===== config.mk =====
export PLATFORM = ihp-sg13g2
export DESIGN_NAME = stream_serializer
export DESIGN_NICKNAME = d
export VERILOG_FILES = /design/src/rtl/stream_serializer.sv
export SDC_FILE = /design/constraint.sdc
export NUM_CORES = 1
export LEC_CHECK = 0
export BUFFER_PORTS_ARGS = -buffer_cell sg13g2_buf_1
export CAP_MARGIN = 20
export CORE_MARGIN = 20
export CORE_UTILIZATION = 50
export CTS_CLUSTER_DIAMETER = 200
export CTS_CLUSTER_SIZE = 7
export DETAILED_ROUTE_END_ITERATION = 6
export PLACE_DENSITY = 0.74
export SLEW_MARGIN = 25
export SYNTH_ARGS = -nofsm -noshare
export SYNTH_HDL_FRONTEND = slang
export SYNTH_SLANG_ARGS = --single-unit

===== constraint.sdc =====
create_clock -name clk -period 1.4 [get_ports clk]
set_input_delay 0.42 -clock clk [delete_from_list [all_inputs] [get_ports clk]]
set_output_delay 0.42 -clock clk [all_outputs]
set_load 0.01 [all_outputs]

===== src/rtl/stream_serializer.sv =====
// Width downsizer for valid-ready streams: one wide word in, 1..NBEATS narrow beats out,
// lane 0 first, with o_last marking the final beat of each word.
module stream_serializer #(
    parameter  int DWIDTH = 8,
    parameter  int NBEATS = 4,
    localparam int LWIDTH = $clog2(NBEATS)
) (
    input  logic                     clk,
    input  logic                     rst,
    input  logic [DWIDTH*NBEATS-1:0] i_data,
    input  logic [LWIDTH-1:0]        i_len,
    input  logic                     i_valid,
    output logic                     o_ready,
    output logic [DWIDTH-1:0]        o_data,
    output logic                     o_last,
    output logic                     o_valid,
    input  logic                     i_ready
);

    localparam logic [LWIDTH-1:0] LEN_MAX = LWIDTH'(NBEATS - 1);

    typedef enum logic {IDLE, SEND} state_t;

    state_t                     state_p0, state_nx;
    logic [DWIDTH*NBEATS-1:0]   shift_p0, shift_nx;
    logic [LWIDTH-1:0]          len_p0, len_nx;
    logic [LWIDTH-1:0]          cnt_p0, cnt_nx;
    logic [LWIDTH-1:0]          cnt_inc;
    logic [LWIDTH-1:0]          len_in;
    logic [DWIDTH-1:0]          data_nx;
    logic                       last_nx;
    logic                       vld_nx;
    logic                       accept;
    logic [DWIDTH-1:0]          lanes [NBEATS];

    // Saturate a requested length to the last physical lane (only reachable for non-power-of-2 NBEATS).
    function automatic logic [LWIDTH-1:0] clamp_len(input logic [LWIDTH-1:0] len);
        if (int'(len) > NBEATS - 1)
            return LEN_MAX;
        return len;
    endfunction

    always_comb begin
        for (int k = 0; k < NBEATS; k++)
            lanes[k] = shift_p0[k*DWIDTH +: DWIDTH];
    end

    // A new word may enter while idle, or on the very edge the final beat is consumed.
    assign o_ready = ~rst && (state_p0 == IDLE || (i_ready && o_last));
    assign accept  = i_valid && o_ready;
    assign len_in  = clamp_len(i_len);
    assign cnt_inc = cnt_p0 + 1'b1;

    always_comb begin
        state_nx = state_p0;
        shift_nx = shift_p0;
        len_nx   = len_p0;
        cnt_nx   = cnt_p0;
        data_nx  = o_data;
        last_nx  = o_last;
        vld_nx   = o_valid;
        if (accept) begin
            state_nx = SEND;
            shift_nx = i_data;
            len_nx   = len_in;
            cnt_nx   = '0;
            data_nx  = i_data[DWIDTH-1:0];
            last_nx  = (len_in == '0);
            vld_nx   = 1'b1;
        end else if (state_p0 == SEND && i_ready) begin
            if (!o_last) begin
                cnt_nx  = cnt_inc;
                data_nx = lanes[cnt_inc];
                last_nx = (cnt_inc == len_p0);
            end else begin
                state_nx = IDLE;
                last_nx  = 1'b0;
                vld_nx   = 1'b0;
            end
        end
    end

    // Output stage: registered beat, its last flag and valid.
    always_ff @(posedge clk) begin
        if (rst) begin
            state_p0 <= IDLE;
            shift_p0 <= '0;
            len_p0   <= '0;
            cnt_p0   <= '0;
            o_data   <= '0;
            o_last   <= 1'b0;
            o_valid  <= 1'b0;
        end else begin
            state_p0 <= state_nx;
            shift_p0 <= shift_nx;
            len_p0   <= len_nx;
            cnt_p0   <= cnt_nx;
            o_data   <= data_nx;
            o_last   <= last_nx;
            o_valid  <= vld_nx;
        end
    end

endmodule


# Word-level counts from Yosys, hierarchy flattened
# Index checks and enable logic that the tools add are counted.
[totals]
ff_bits = 46
inputBits = 38
wordCells = 38
[classes]
addsub = 1
n_lt_le_gt_ge = 1
n_eq_ne = 2
mux = 12
n_bitwise = 4
reduce_logical = 12
[op_table]
columns = ["cell", "count"]
rows = [
  ["8-bit 2-to-1 mux", 5],
  ["8-bit binary-select mux with 2-bit select", 1],
  ["1-bit 2-to-1 mux", 6],
  ["2-bit AND reduction", 3],
  ["1-bit logical AND", 4],
  ["2-bit nonzero test", 2],
  ["3-bit greater-or-equal comparator (second input constant)", 1],
  ["1-bit NOT", 3],
  ["2-bit NOT with 3-bit output", 1],
  ["2-bit by 1-bit adder with 2-bit output (second input constant)", 1],
  ["2-bit equality test", 1],
  ["2-bit logical NOT", 1],
  ["2-bit by 1-bit != test with 1-bit output (second input constant)", 1],
  ["2-bit OR reduction", 1],
  ["1-bit logical OR", 1],
]

# Depth between registers and ports, before layout
# Gate-level depths: netlist of the first run.
[depth]
ltp_word = 8
mapped_depth = 6

# Worst setup path before layout of the first run
# OpenSTA, ideal clock, no wires.
[synth_timing]
path_type = "input -> output"
from = "in rst"
to = "out o_ready"
arrival_ps = 786
t_required_ps = 980
path_slack_ps = 194
cell_stages = 3
path_buffers = 2
cell_sequence = "buf_1 -> buf_1 -> nor2_1"
[synth_via]
elab_chain_cells = 2
[synth_lines]
columns = ["element", "line", "source"]
rows = [
  ["from (decl)", "9", "input logic rst,"],
  ["1-bit NOT", "49", "assign o_ready = ~rst && (state_p0 == IDLE || (i_ready && o_last));"],
  ["1-bit logical AND", "49", ""],
  ["to (decl)", "13", "output logic o_ready,"],
]
# Every way passes these cells.

# Final worst setup path of the first run
[layout_timing]
from = "in i_ready"
to = "out o_ready"
[layout_via]
elab_chain_cells = 3
[layout_lines]
columns = ["element", "line", "source"]
rows = [
  ["from (decl)", "17", "input logic i_ready"],
  ["1-bit logical AND", "49", ""],
  ["1-bit logical OR", "49", ""],
  ["1-bit logical AND", "49", ""],
]
# Every way passes these cells.

==> impl_metrics.tcl, run 1 <==
set metrics [dict create \
    ys_ff_latch 46 \
    n_tap_cell 0 \
    insertion_delay_ns 0.23 \
    wire_per_inst_um 20.5 \
    path_class "primary input to output pin" \
    metal2_length_um 3960 \
    grt_pass1_wl_um 11600 \
    dr_total_vias 1819 \
    place_ws_ns 0.0414 \
    ioPinCount 49 \
    antennaDiodeCount 0 \
    std_cell_rows 23 \
    holdBufCountCts 0 \
    antenna_found_initial 0 \
    hold_viol_final 0 \
    fmax_mhz 754 \
    grt_max_degree 9 \
    cp_max_fo 6 \
    metal2_usage_pct 14.8 \
    outcome "finished clean" \
    reg2reg_depth 5 \
    power.density_nw_per_um2 527 \
    clk_path_buf_depth 2 \
    place.gp.congestion 0.497 \
    detail-route-antenna-nets 0 \
    core_area_sq_um 7970 \
    postLayoutSetupSlackWorst_ns 0.0744 \
    grt_util_metal3_pct 9.74 \
    rsz0062_at_grt "false" \
    cts_inserted_buffers 9 \
    final.fill_count 415 \
    hp-class "register to register" \
    drive_above_1_share_pct 5.63 \
    hold_path_depth 2 \
    drtPass1Iterations 4 \
    drt-initial-drc-count 76 \
    setup.worst_path.start_class "primary input" \
    areaGrowthSynthToFinish_pct 22.5 \
    grtUsageTotal_pct 5.99 \
    routed_wl_um 7270 \
    rr_endpoint "o_data[0]$_SDFFE_PP0P_" \
    port_buffers 48 \
    end_kind "output pin" \
    syn-cell-area_sq_um 4220 \
    clock_sinks 46 \
    setup_viol 0 \
    post-route-drc-count 0 \
    yosysSeqAreaShare_pct 53.4 \
    cts_resized 0 \
    postSynthCellCount 234 \
    metal3_wirelength_um 3250 \
    root_buffer "buf_4" \
    grt_pass1_vias 1975 \
    metal4_usage_pct 0 \
    finalClockSkew_ns 0.00386 \
    required_ns 0.98 \
    tritoncts "done" \
    die_h_um 132 \
    peakVddDrop_mv 9.51 \
    top_usage_layer "Metal2" \
    p_leak_uw 0.197 \
    critPathArrivalTime_ns 0.91 \
    wl_metal4_um 58 \
    synthDistinctLibCells 27 \
    min_period_over_period_pct 94.7 \
    dieWidth_um 132 \
    cts_setup_buffers 0 \
    fin_setup_tns_ns 0 \
    syn_area_per_cell_sq_um 18.0 \
    slew_headroom_pct 89.0 \
    clkTransAtPathRegs_ns 0.05 \
    drv_fanout 0 \
    yosys_warnings 1 \
    grt_overflow 0 \
    htree_levels 3 \
    reg2reg_from "state_p0$_SDFFE_PP0P_" \
    finalCriticalPeriod_ns 1.33 \
    die_area_sq_um 17400 \
    viasPerCell 5.12 \
    endpoint "o_ready" \
    reg2reg_slack_ns 0.32 \
    worstMarginPinSlew_ns 0.275 \
    start_util_pct 52.9 \
    drv_cap 0 \
    fin_nets 393 \
    crit_start "i_ready" \
    dp_hpwl_um 5940 \
    slew_violations 0 \
]
==> how the worst min path moves through the flow <==
stage	startpoint	to	slack [ns]
after global routing	shift_p0[12]$_SDFFE_PP0P_	shift_p0[12]$_SDFFE_PP0P_	0.32
after global placement	shift_p0[9]$_SDFFE_PP0P_	shift_p0[9]$_SDFFE_PP0P_	0.29
after CTS	shift_p0[11]$_SDFFE_PP0P_	shift_p0[11]$_SDFFE_PP0P_	0.31
final	o_data[4]$_SDFFE_PP0P_	o_data[4]$_SDFFE_PP0P_	0.30
after floorplan	shift_p0[16]$_SDFFE_PP0P_	shift_p0[16]$_SDFFE_PP0P_	0.28
after detailed placement	shift_p0[11]$_SDFFE_PP0P_	shift_p0[11]$_SDFFE_PP0P_	0.29
==> report_power, final <==
part           total, uW  internal, uW  switching, uW
combinational        280           143            136
clock                520           240            280
sequential          1920          1890           33.1
==> layout by cell type, fill, tap and decap left out, drive strengths merged, types with 3 or more instances in the layout <==
cell type  instances
buf               90
o21ai             32
a21oi              8
nand2             30
a221oi             8
tiehi             46
inv               11
a21o               8
nand2b            37
nor2b              3
dfrbpq            46
xnor2              3
nor2               6
mux4               7
and2              10
==> metrics by stage <==
step	cells	hold WS [ns]	util, %	instance area, sq um	power, uW
global placement	344	0.290	63.0	5020	2210
detailed placement	344	0.290	63.0	5020	2220
finish	355	0.303	64.8	5170	2720
CTS	355	0.306	64.8	5160	2740
floorplan	279	0.277	-	4550	2130
global route	355	0.317	64.8	5170	2820
==> area by class of cell <==
class | instances | area [sq um] | area share, %
flip-flops and latches | 46 | 2250 | 43.6
multi-input cells | 162 | 1730 | 33.5
repair buffers | 81 | 660 | 12.8
tie cells | 46 | 334 | 6.46
clock buffers | 9 | 131 | 2.53
inverters | 9 | 49.0 | 0.948
clock inverters | 2 | 10.9 | 0.211
==> cells in the mapped netlist <==
cell type,number,area [sq um]
a21oi_2,1,14.5
nor4_1,2,21.8
and2_1,10,90.7
buf_2,6,54.4
inv_1,9,49.0
nor2_1,6,43.5
nand3b_1,1,12.7
nand2_1,30,218
a221oi_1,8,116
nand4_1,1,10.9
nor3_1,1,9.07
a21oi_1,7,63.5
buf_4,1,14.5
or2_1,1,9.07
xnor2_1,3,43.5
nor2b_2,1,12.7
nor2b_1,2,18.1
nand3_1,2,18.1
nand2b_1,37,336
tiehi,1,7.26
xor2_1,2,29.0
buf_1,6,43.5
dfrbpq_1,46,2250
buf_8,3,70.8
o21ai_1,32,290
a21o_1,8,102
mux4_1,7,267
==> registers in the layout (all words and copies together) (netlist names) <==
| name | count |
|---|---|
| len_p0 | 2 |
| shift_p0 | 32 |
| state_p0 | 1 |
| o_last | 1 |
| o_data | 8 |
| cnt_p0 | 2 |
==> per-layer routing <==
metal / up-vias / share of wire [%]
Metal1: 1035 / -
Metal2: 768 / 54
Metal3: 16 / 45
Metal4: 0 / 0.80
Metal5: - / 0
==> worst max-delay path: stages <==
cell     delay, ns
buf_1         0.12
nand2_2       0.09
and2_1        0.12
nor2_1        0.06
buf_1         0.10
==> cell families (layout without fill, tap and decap cells) <==
kind of cell              after synthesis  in the layout  synth area share, %
AOI/OAI and AO/OA                      56             56                 13.9
xor gates and xnor gates                5              5                 1.72
buffers and inverters                  25            101                 5.51
DFF                                    46             46                 53.4
muxes                                   7              7                 6.32
other                                   1             46                0.172
and+or+nand+nor                        94             94                 19.0
(Power assumes the default switching activity.)
==> run 2: changes to the inputs <==
--- a/config.mk
+++ b/config.mk
@@ -8,11 +8,11 @@
 export BUFFER_PORTS_ARGS = -buffer_cell sg13g2_buf_1
 export CAP_MARGIN = 20
 export CORE_MARGIN = 20
-export CORE_UTILIZATION = 50
+export CORE_UTILIZATION = 43
 export CTS_CLUSTER_DIAMETER = 200
 export CTS_CLUSTER_SIZE = 7
 export DETAILED_ROUTE_END_ITERATION = 6
-export PLACE_DENSITY = 0.74
+export PLACE_DENSITY = 0.65
 export SLEW_MARGIN = 25
 export SYNTH_ARGS = -nofsm -noshare
 export SYNTH_HDL_FRONTEND = slang
==> constraint.sdc (replaced) <==
create_clock -name clk -period 1.4 [get_ports clk]
set_input_delay 0.14 -clock clk [delete_from_list [all_inputs] [get_ports clk]]
set_output_delay 0.14 -clock clk [all_outputs]
set_load 0.01 [all_outputs]
==> run 2 against run 1 <==
Against the previous run: clock skew fell by 0.0011 ns; clock-buffer cell count did not move; sequential power barely moved; critical path depth rose by 1; maximum frequency rose by 15%; worst setup slack improved by 0.18 ns; first-iteration DRC count fell by 1.3%; register-to-register slack got worse by 0.07 ns; sequential share of layout area rose by 1.2 points; total power fell by 0.88%; combinational power fell by 8.2%; via count fell by 4.9%; critical path type is now register to register.
==> impl_metrics.tcl, run 2 (synthesis gave the netlist of run 1 again) <==
set metrics [dict create \
    outcome "finished clean" \
    setup.worst_path.start_class "register" \
    drive_above_1_share_pct 3.76 \
    clk_path_buf_depth 2 \
    dieWidth_um 139 \
    drtPass1Iterations 4 \
    clkTransAtPathRegs_ns 0.04 \
    detail-route-antenna-nets 0 \
    peakVddDrop_mv 5.52 \
    p_comb_share_pct 9.5 \
    finalClockSkew_ns 0.00280 \
    grt_overflow 0 \
    setup_viol 0 \
    viasPerCell 5.00 \
    drv_fanout 0 \
    routed_wl_um 6900 \
    fmax_mhz 871 \
    hp-class "primary input to register" \
    place_ws_ns 0.232 \
    areaGrowthSynthToFinish_pct 19.2 \
    postLayoutSetupSlackWorst_ns 0.251 \
    start_util_pct 45.1 \
    worstMarginPinSlew_ns 0.211 \
    place.gp.congestion 0.493 \
    p_sw_uw 439 \
    cts_setup_buffers 0 \
    metal2_length_um 3550 \
    power.share.clock_pct 19.2 \
    slew_violations 0 \
    grtUsageTotal_pct 5.18 \
    power.density_nw_per_um2 536 \
    antenna_found_initial 0 \
    clock_sinks 46 \
    critPathArrivalTime_ns 1.24 \
    die_area_sq_um 19300 \
    rsz0062_at_grt "false" \
    die_h_um 139 \
    port_buffers 48 \
    ioPinCount 49 \
    fin_setup_tns_ns 0 \
    cp_max_fo 8 \
    final_common_cell "buf_1" \
    finalCriticalPeriod_ns 1.15 \
    hold_viol_final 0 \
    grt_pass1_wl_um 11200 \
    required_ns 1.49 \
    htree_levels 3 \
    cts_inserted_buffers 9 \
    dp_hpwl_um 5570 \
    core_area_sq_um 9340 \
    root_buffer "buf_4" \
    swShare_pct 16.3 \
    std_cell_rows 25 \
    antennaDiodeCount 0 \
    drv_cap 0 \
    post-route-drc-count 0 \
    path_class "register to register" \
    final_cell_mix "70 x buf_1, 46 x dfrbpq_1, 46 x tiehi, 37 x nand2b_1, 32 x o21ai_1" \
    top_register "shift_p0" \
    p_int_uw 2260 \
    largestRegisters "shift_p0: 32 flops, o_data: 8 flops" \
    fin_area_sq_um 5030 \
    insertion_delay_ns 0.23 \
    tritoncts "done" \
    dr_total_vias 1729 \
    min_period_over_period_pct 82.0 \
    holdBufCountCts 0 \
    end_kind "register" \
    seq_power_share_pct 71.3 \
    wire_per_inst_um 19.9 \
    slew_headroom_pct 91.6 \
    n_tap_cell 0 \
    metal3_wirelength_um 3340 \
    grt_max_degree 9 \
    wl_metal4_um 6 \
    place_area_sq_um 4890 \
    largest_reg_flops 32 \
    p_leak_uw 0.284 \
    fin_nets 384 \
    grt_pass1_vias 1986 \
    drt-initial-drc-count 75 \
    cts_resized 0 \
]
-- run 2: critical path: stages, from the launching register on --
cell and delay [ns]:
dfrbpq_1 0.23, nand2_1 0.10, a21oi_2 0.16, buf_2 0.15, buf_1 0.15, a21oi_1 0.09
a221oi_1 0.13
-- run 2: final timing paths --
path	slack, ns	endpoint	startpoint	cells past startpoint
worst min-delay path	0.06	shift_p0[22]$_SDFFE_PP0P_	i_data[22]	3
worst min register to register	0.30	shift_p0[8]$_SDFFE_PP0P_	shift_p0[8]$_SDFFE_PP0P_	2
worst max register to register	0.25	o_data[3]$_SDFFE_PP0P_	o_last$_SDFFE_PP0P_	6
worst max-delay path	0.25	o_data[3]$_SDFFE_PP0P_	o_last$_SDFFE_PP0P_	6
-- run 2: final cells by class --
class | instances | area, sq um
Clock inverter | 2 | 10.9
Fill cell | 553 | 4310
Tie cell | 46 | 334
Clock buffer | 9 | 131
Sequential cell | 46 | 2250
Multi-Input combinational cell | 162 | 1730
Inverter | 9 | 49.0
Timing Repair Buffer | 72 | 526
-- run 2: per-layer routing --
| metal | vias up | track usage (%) | share of wire (%) |
|---|---|---|---|
| Metal1 | 1013 | - | - |
| Metal5 | - | 0 | 0 |
| Metal3 | 2 | 9.21 | 48 |
| Metal4 | 0 | 0 | 0.087 |
| Metal2 | 714 | 11.8 | 51 |
-- run 2: stage by stage --
step | hold slack [ns] | utilization, % | power, uW | std cells
after floorplan | 0.236 | - | 2130 | 279
after global placement | 0.288 | 52.3 | 2200 | 335
after detailed placement | 0.290 | 52.3 | 2200 | 335
after CTS | 0.0478 | 53.8 | 2730 | 346
after global routing | 0.0389 | 53.8 | 2800 | 346
final | 0.0597 | 53.8 | 2700 | 346
-- run 2: power groups by stage --
stage / clock network [uW] / registers [uW] / logic [uW]
floorplan: 0 / 1940 / 190
global placement: 0 / 1940 / 256
detailed placement: 0 / 1950 / 258
CTS: 545 / 1920 / 259
global route: 583 / 1930 / 289
finish: 518 / 1920 / 257
==> run 3: changes to the inputs <==
==> constraint.sdc (replaced) <==
create_clock -name clk -period 1.17 [get_ports clk]
set_input_delay 0.117 -clock clk [delete_from_list [all_inputs] [get_ports clk]]
set_output_delay 0.117 -clock clk [all_outputs]
set_load 0.01 [all_outputs]
==> run 3 against run 2 <==
Against the previous run: maximum frequency is 6.4% higher; wire length grew 6.7%; combinational power grew 26%; sequential power is 20% higher; sequential share of layout area is 0.61 points lower; core utilization up 0.74 points; largest power group unchanged; critical endpoint is now o_data[0]$_SDFFE_PP0P_; flip-flop and latch count unchanged; final cell count rose by 1.2%.
==> impl_metrics.tcl, run 3 (synthesis gave the netlist of run 1 again) <==
set metrics [dict create \
    outcome "finished clean" \
    antennaDiodeCount 0 \
    clkTransAtPathRegs_ns 0.05 \
    drive_above_1_share_pct 5.43 \
    required_ns 1.25 \
    grt_overflow 0 \
    critPathArrivalTime_ns 1.16 \
    finalCriticalPeriod_ns 1.08 \
    antenna_found_initial 0 \
    largestRegisters "shift_p0: 32 flops, o_data: 8 flops" \
    drv_cap 0 \
    insertion_delay_ns 0.23 \
    dieWidth_um 139 \
    hold_viol_final 0 \
    final_common_cell "buf_1" \
    root_buffer "buf_4" \
    dr_total_vias 1851 \
    end_kind "register" \
    grt_pass1_wl_um 11800 \
    setup.worst_path.start_class "register" \
    core_area_sq_um 9340 \
    path_cells "nand2_1, a21oi_2, buf_8, buf_1, a21oi_1, a221oi_1" \
    top_register "shift_p0" \
    power.density_nw_per_um2 638 \
    peakVddDrop_mv 5.47 \
    placed_cells 339 \
    dp_hpwl_um 6000 \
    p_leak_uw 0.284 \
    n_tap_cell 0 \
    drt-initial-drc-count 77 \
    place.gp.congestion 0.493 \
    clock_sinks 46 \
    cts_resized 0 \
    cts_setup_buffers 0 \
    areaGrowthSynthToFinish_pct 20.9 \
    fmax_mhz 927 \
    slew_violations 0 \
    stdcell_count 350 \
    rsz0062_at_grt "false" \
    post-route-drc-count 0 \
    slew_headroom_pct 90.9 \
    htree_levels 3 \
    min_period_over_period_pct 92.2 \
    grt_max_degree 9 \
    drtPass1Iterations 5 \
    final_cell_mix "68 x buf_1, 46 x dfrbpq_1, 46 x tiehi, 37 x nand2b_1, 32 x o21ai_1" \
    clk_path_buf_depth 2 \
    grtUsageTotal_pct 5.43 \
    reg2reg_depth 6 \
    start_util_pct 45.1 \
    die_area_sq_um 19300 \
    viasPerCell 5.29 \
    utilization_pct 54.6 \
    cts_inserted_buffers 9 \
    worstMarginPinSlew_ns 0.227 \
    holdBufCountCts 0 \
    final.fill_count 547 \
    ioPinCount 49 \
    largest_reg_flops 32 \
    hold_path_depth 3 \
    wire_per_inst_um 21.0 \
    cp_max_fo 8 \
    setup_viol 0 \
    die_h_um 139 \
    tritoncts "done" \
    cp_slowest_cell "dfrbpq_1" \
    path_class "register to register" \
    hp-class "primary input to register" \
    finalClockSkew_ns 0.00463 \
    fin_setup_tns_ns 0 \
    fin_nets 388 \
    grt_pass1_vias 2043 \
    detail-route-antenna-nets 0 \
    hold_slack_ns 0.0417 \
    drv_fanout 0 \
    port_buffers 48 \
    std_cell_rows 25 \
    routed_wl_um 7360 \
    crit_path_max_incr_delay_ns 0.24 \
]
[run 3: changes by cell type in the layout (fill, tap and decap cells not counted)]
cell	previous run	this run
buf_2	2	6
buf_8	0	2
buf_1	70	68
[run 3: final timing paths]
| kind | startpoint | to | slack (ns) |
|---|---|---|---|
| worst max-delay path | o_last$_SDFFE_PP0P_ | o_data[0]$_SDFFE_PP0P_ | 0.09 |
| worst min-delay path | i_data[13] | shift_p0[13]$_SDFFE_PP0P_ | 0.04 |
| worst max register to register | o_last$_SDFFE_PP0P_ | o_data[0]$_SDFFE_PP0P_ | 0.09 |
| worst min register to register | shift_p0[16]$_SDFFE_PP0P_ | shift_p0[16]$_SDFFE_PP0P_ | 0.30 |
[run 3: power breakdown]
group | switching [uW] | internal, uW
clock | 339 | 288
combinational | 162 | 163
sequential | 39.6 | 2260
total | 541 | 2710
[run 3: per-layer routing]
metal,wire length (um),track usage [%],vias up
Metal5,0,0,-
Metal4,91,0,0
Metal2,3760,12.9,810
Metal3,3510,9.27,19
Metal1,-,-,1022
[run 3: layout make-up]
class                           instances  area (sq um)  share of cell area [%]
Timing Repair Buffer                   76           595                    11.7
Clock buffer                            9           131                    2.56
Multi-Input combinational cell        162          1730                    33.8
Sequential cell                        46          2250                    44.2
Inverter                                9          49.0                   0.961
Tie cell                               46           334                    6.55
Clock inverter                          2          10.9                   0.214
[run 3: worst max-delay path: cells and delay by family (launching register included)]
family                 cells  cell delay (ns)
AOI/OAI and AO/OA          3             0.34
buffers and inverters      2             0.24
DFF                        1             0.24
and+or+nand+nor            1             0.11
[run 3: per-stage QoR]
| step | area [sq um] | setup WS, ns | total power, uW |
|---|---|---|---|
| 2_1_floorplan | 4550 | 0.198 | 2550 |
| 3_3_place_gp | 4960 | 0.154 | 2650 |
| 3_5_place_dp | 4960 | 0.0848 | 2650 |
| 4_1_cts | 5100 | 0.0911 | 3280 |
| 5_1_grt | 5100 | 0.00450 | 3370 |
| 6_report | 5100 | 0.0907 | 3250 |
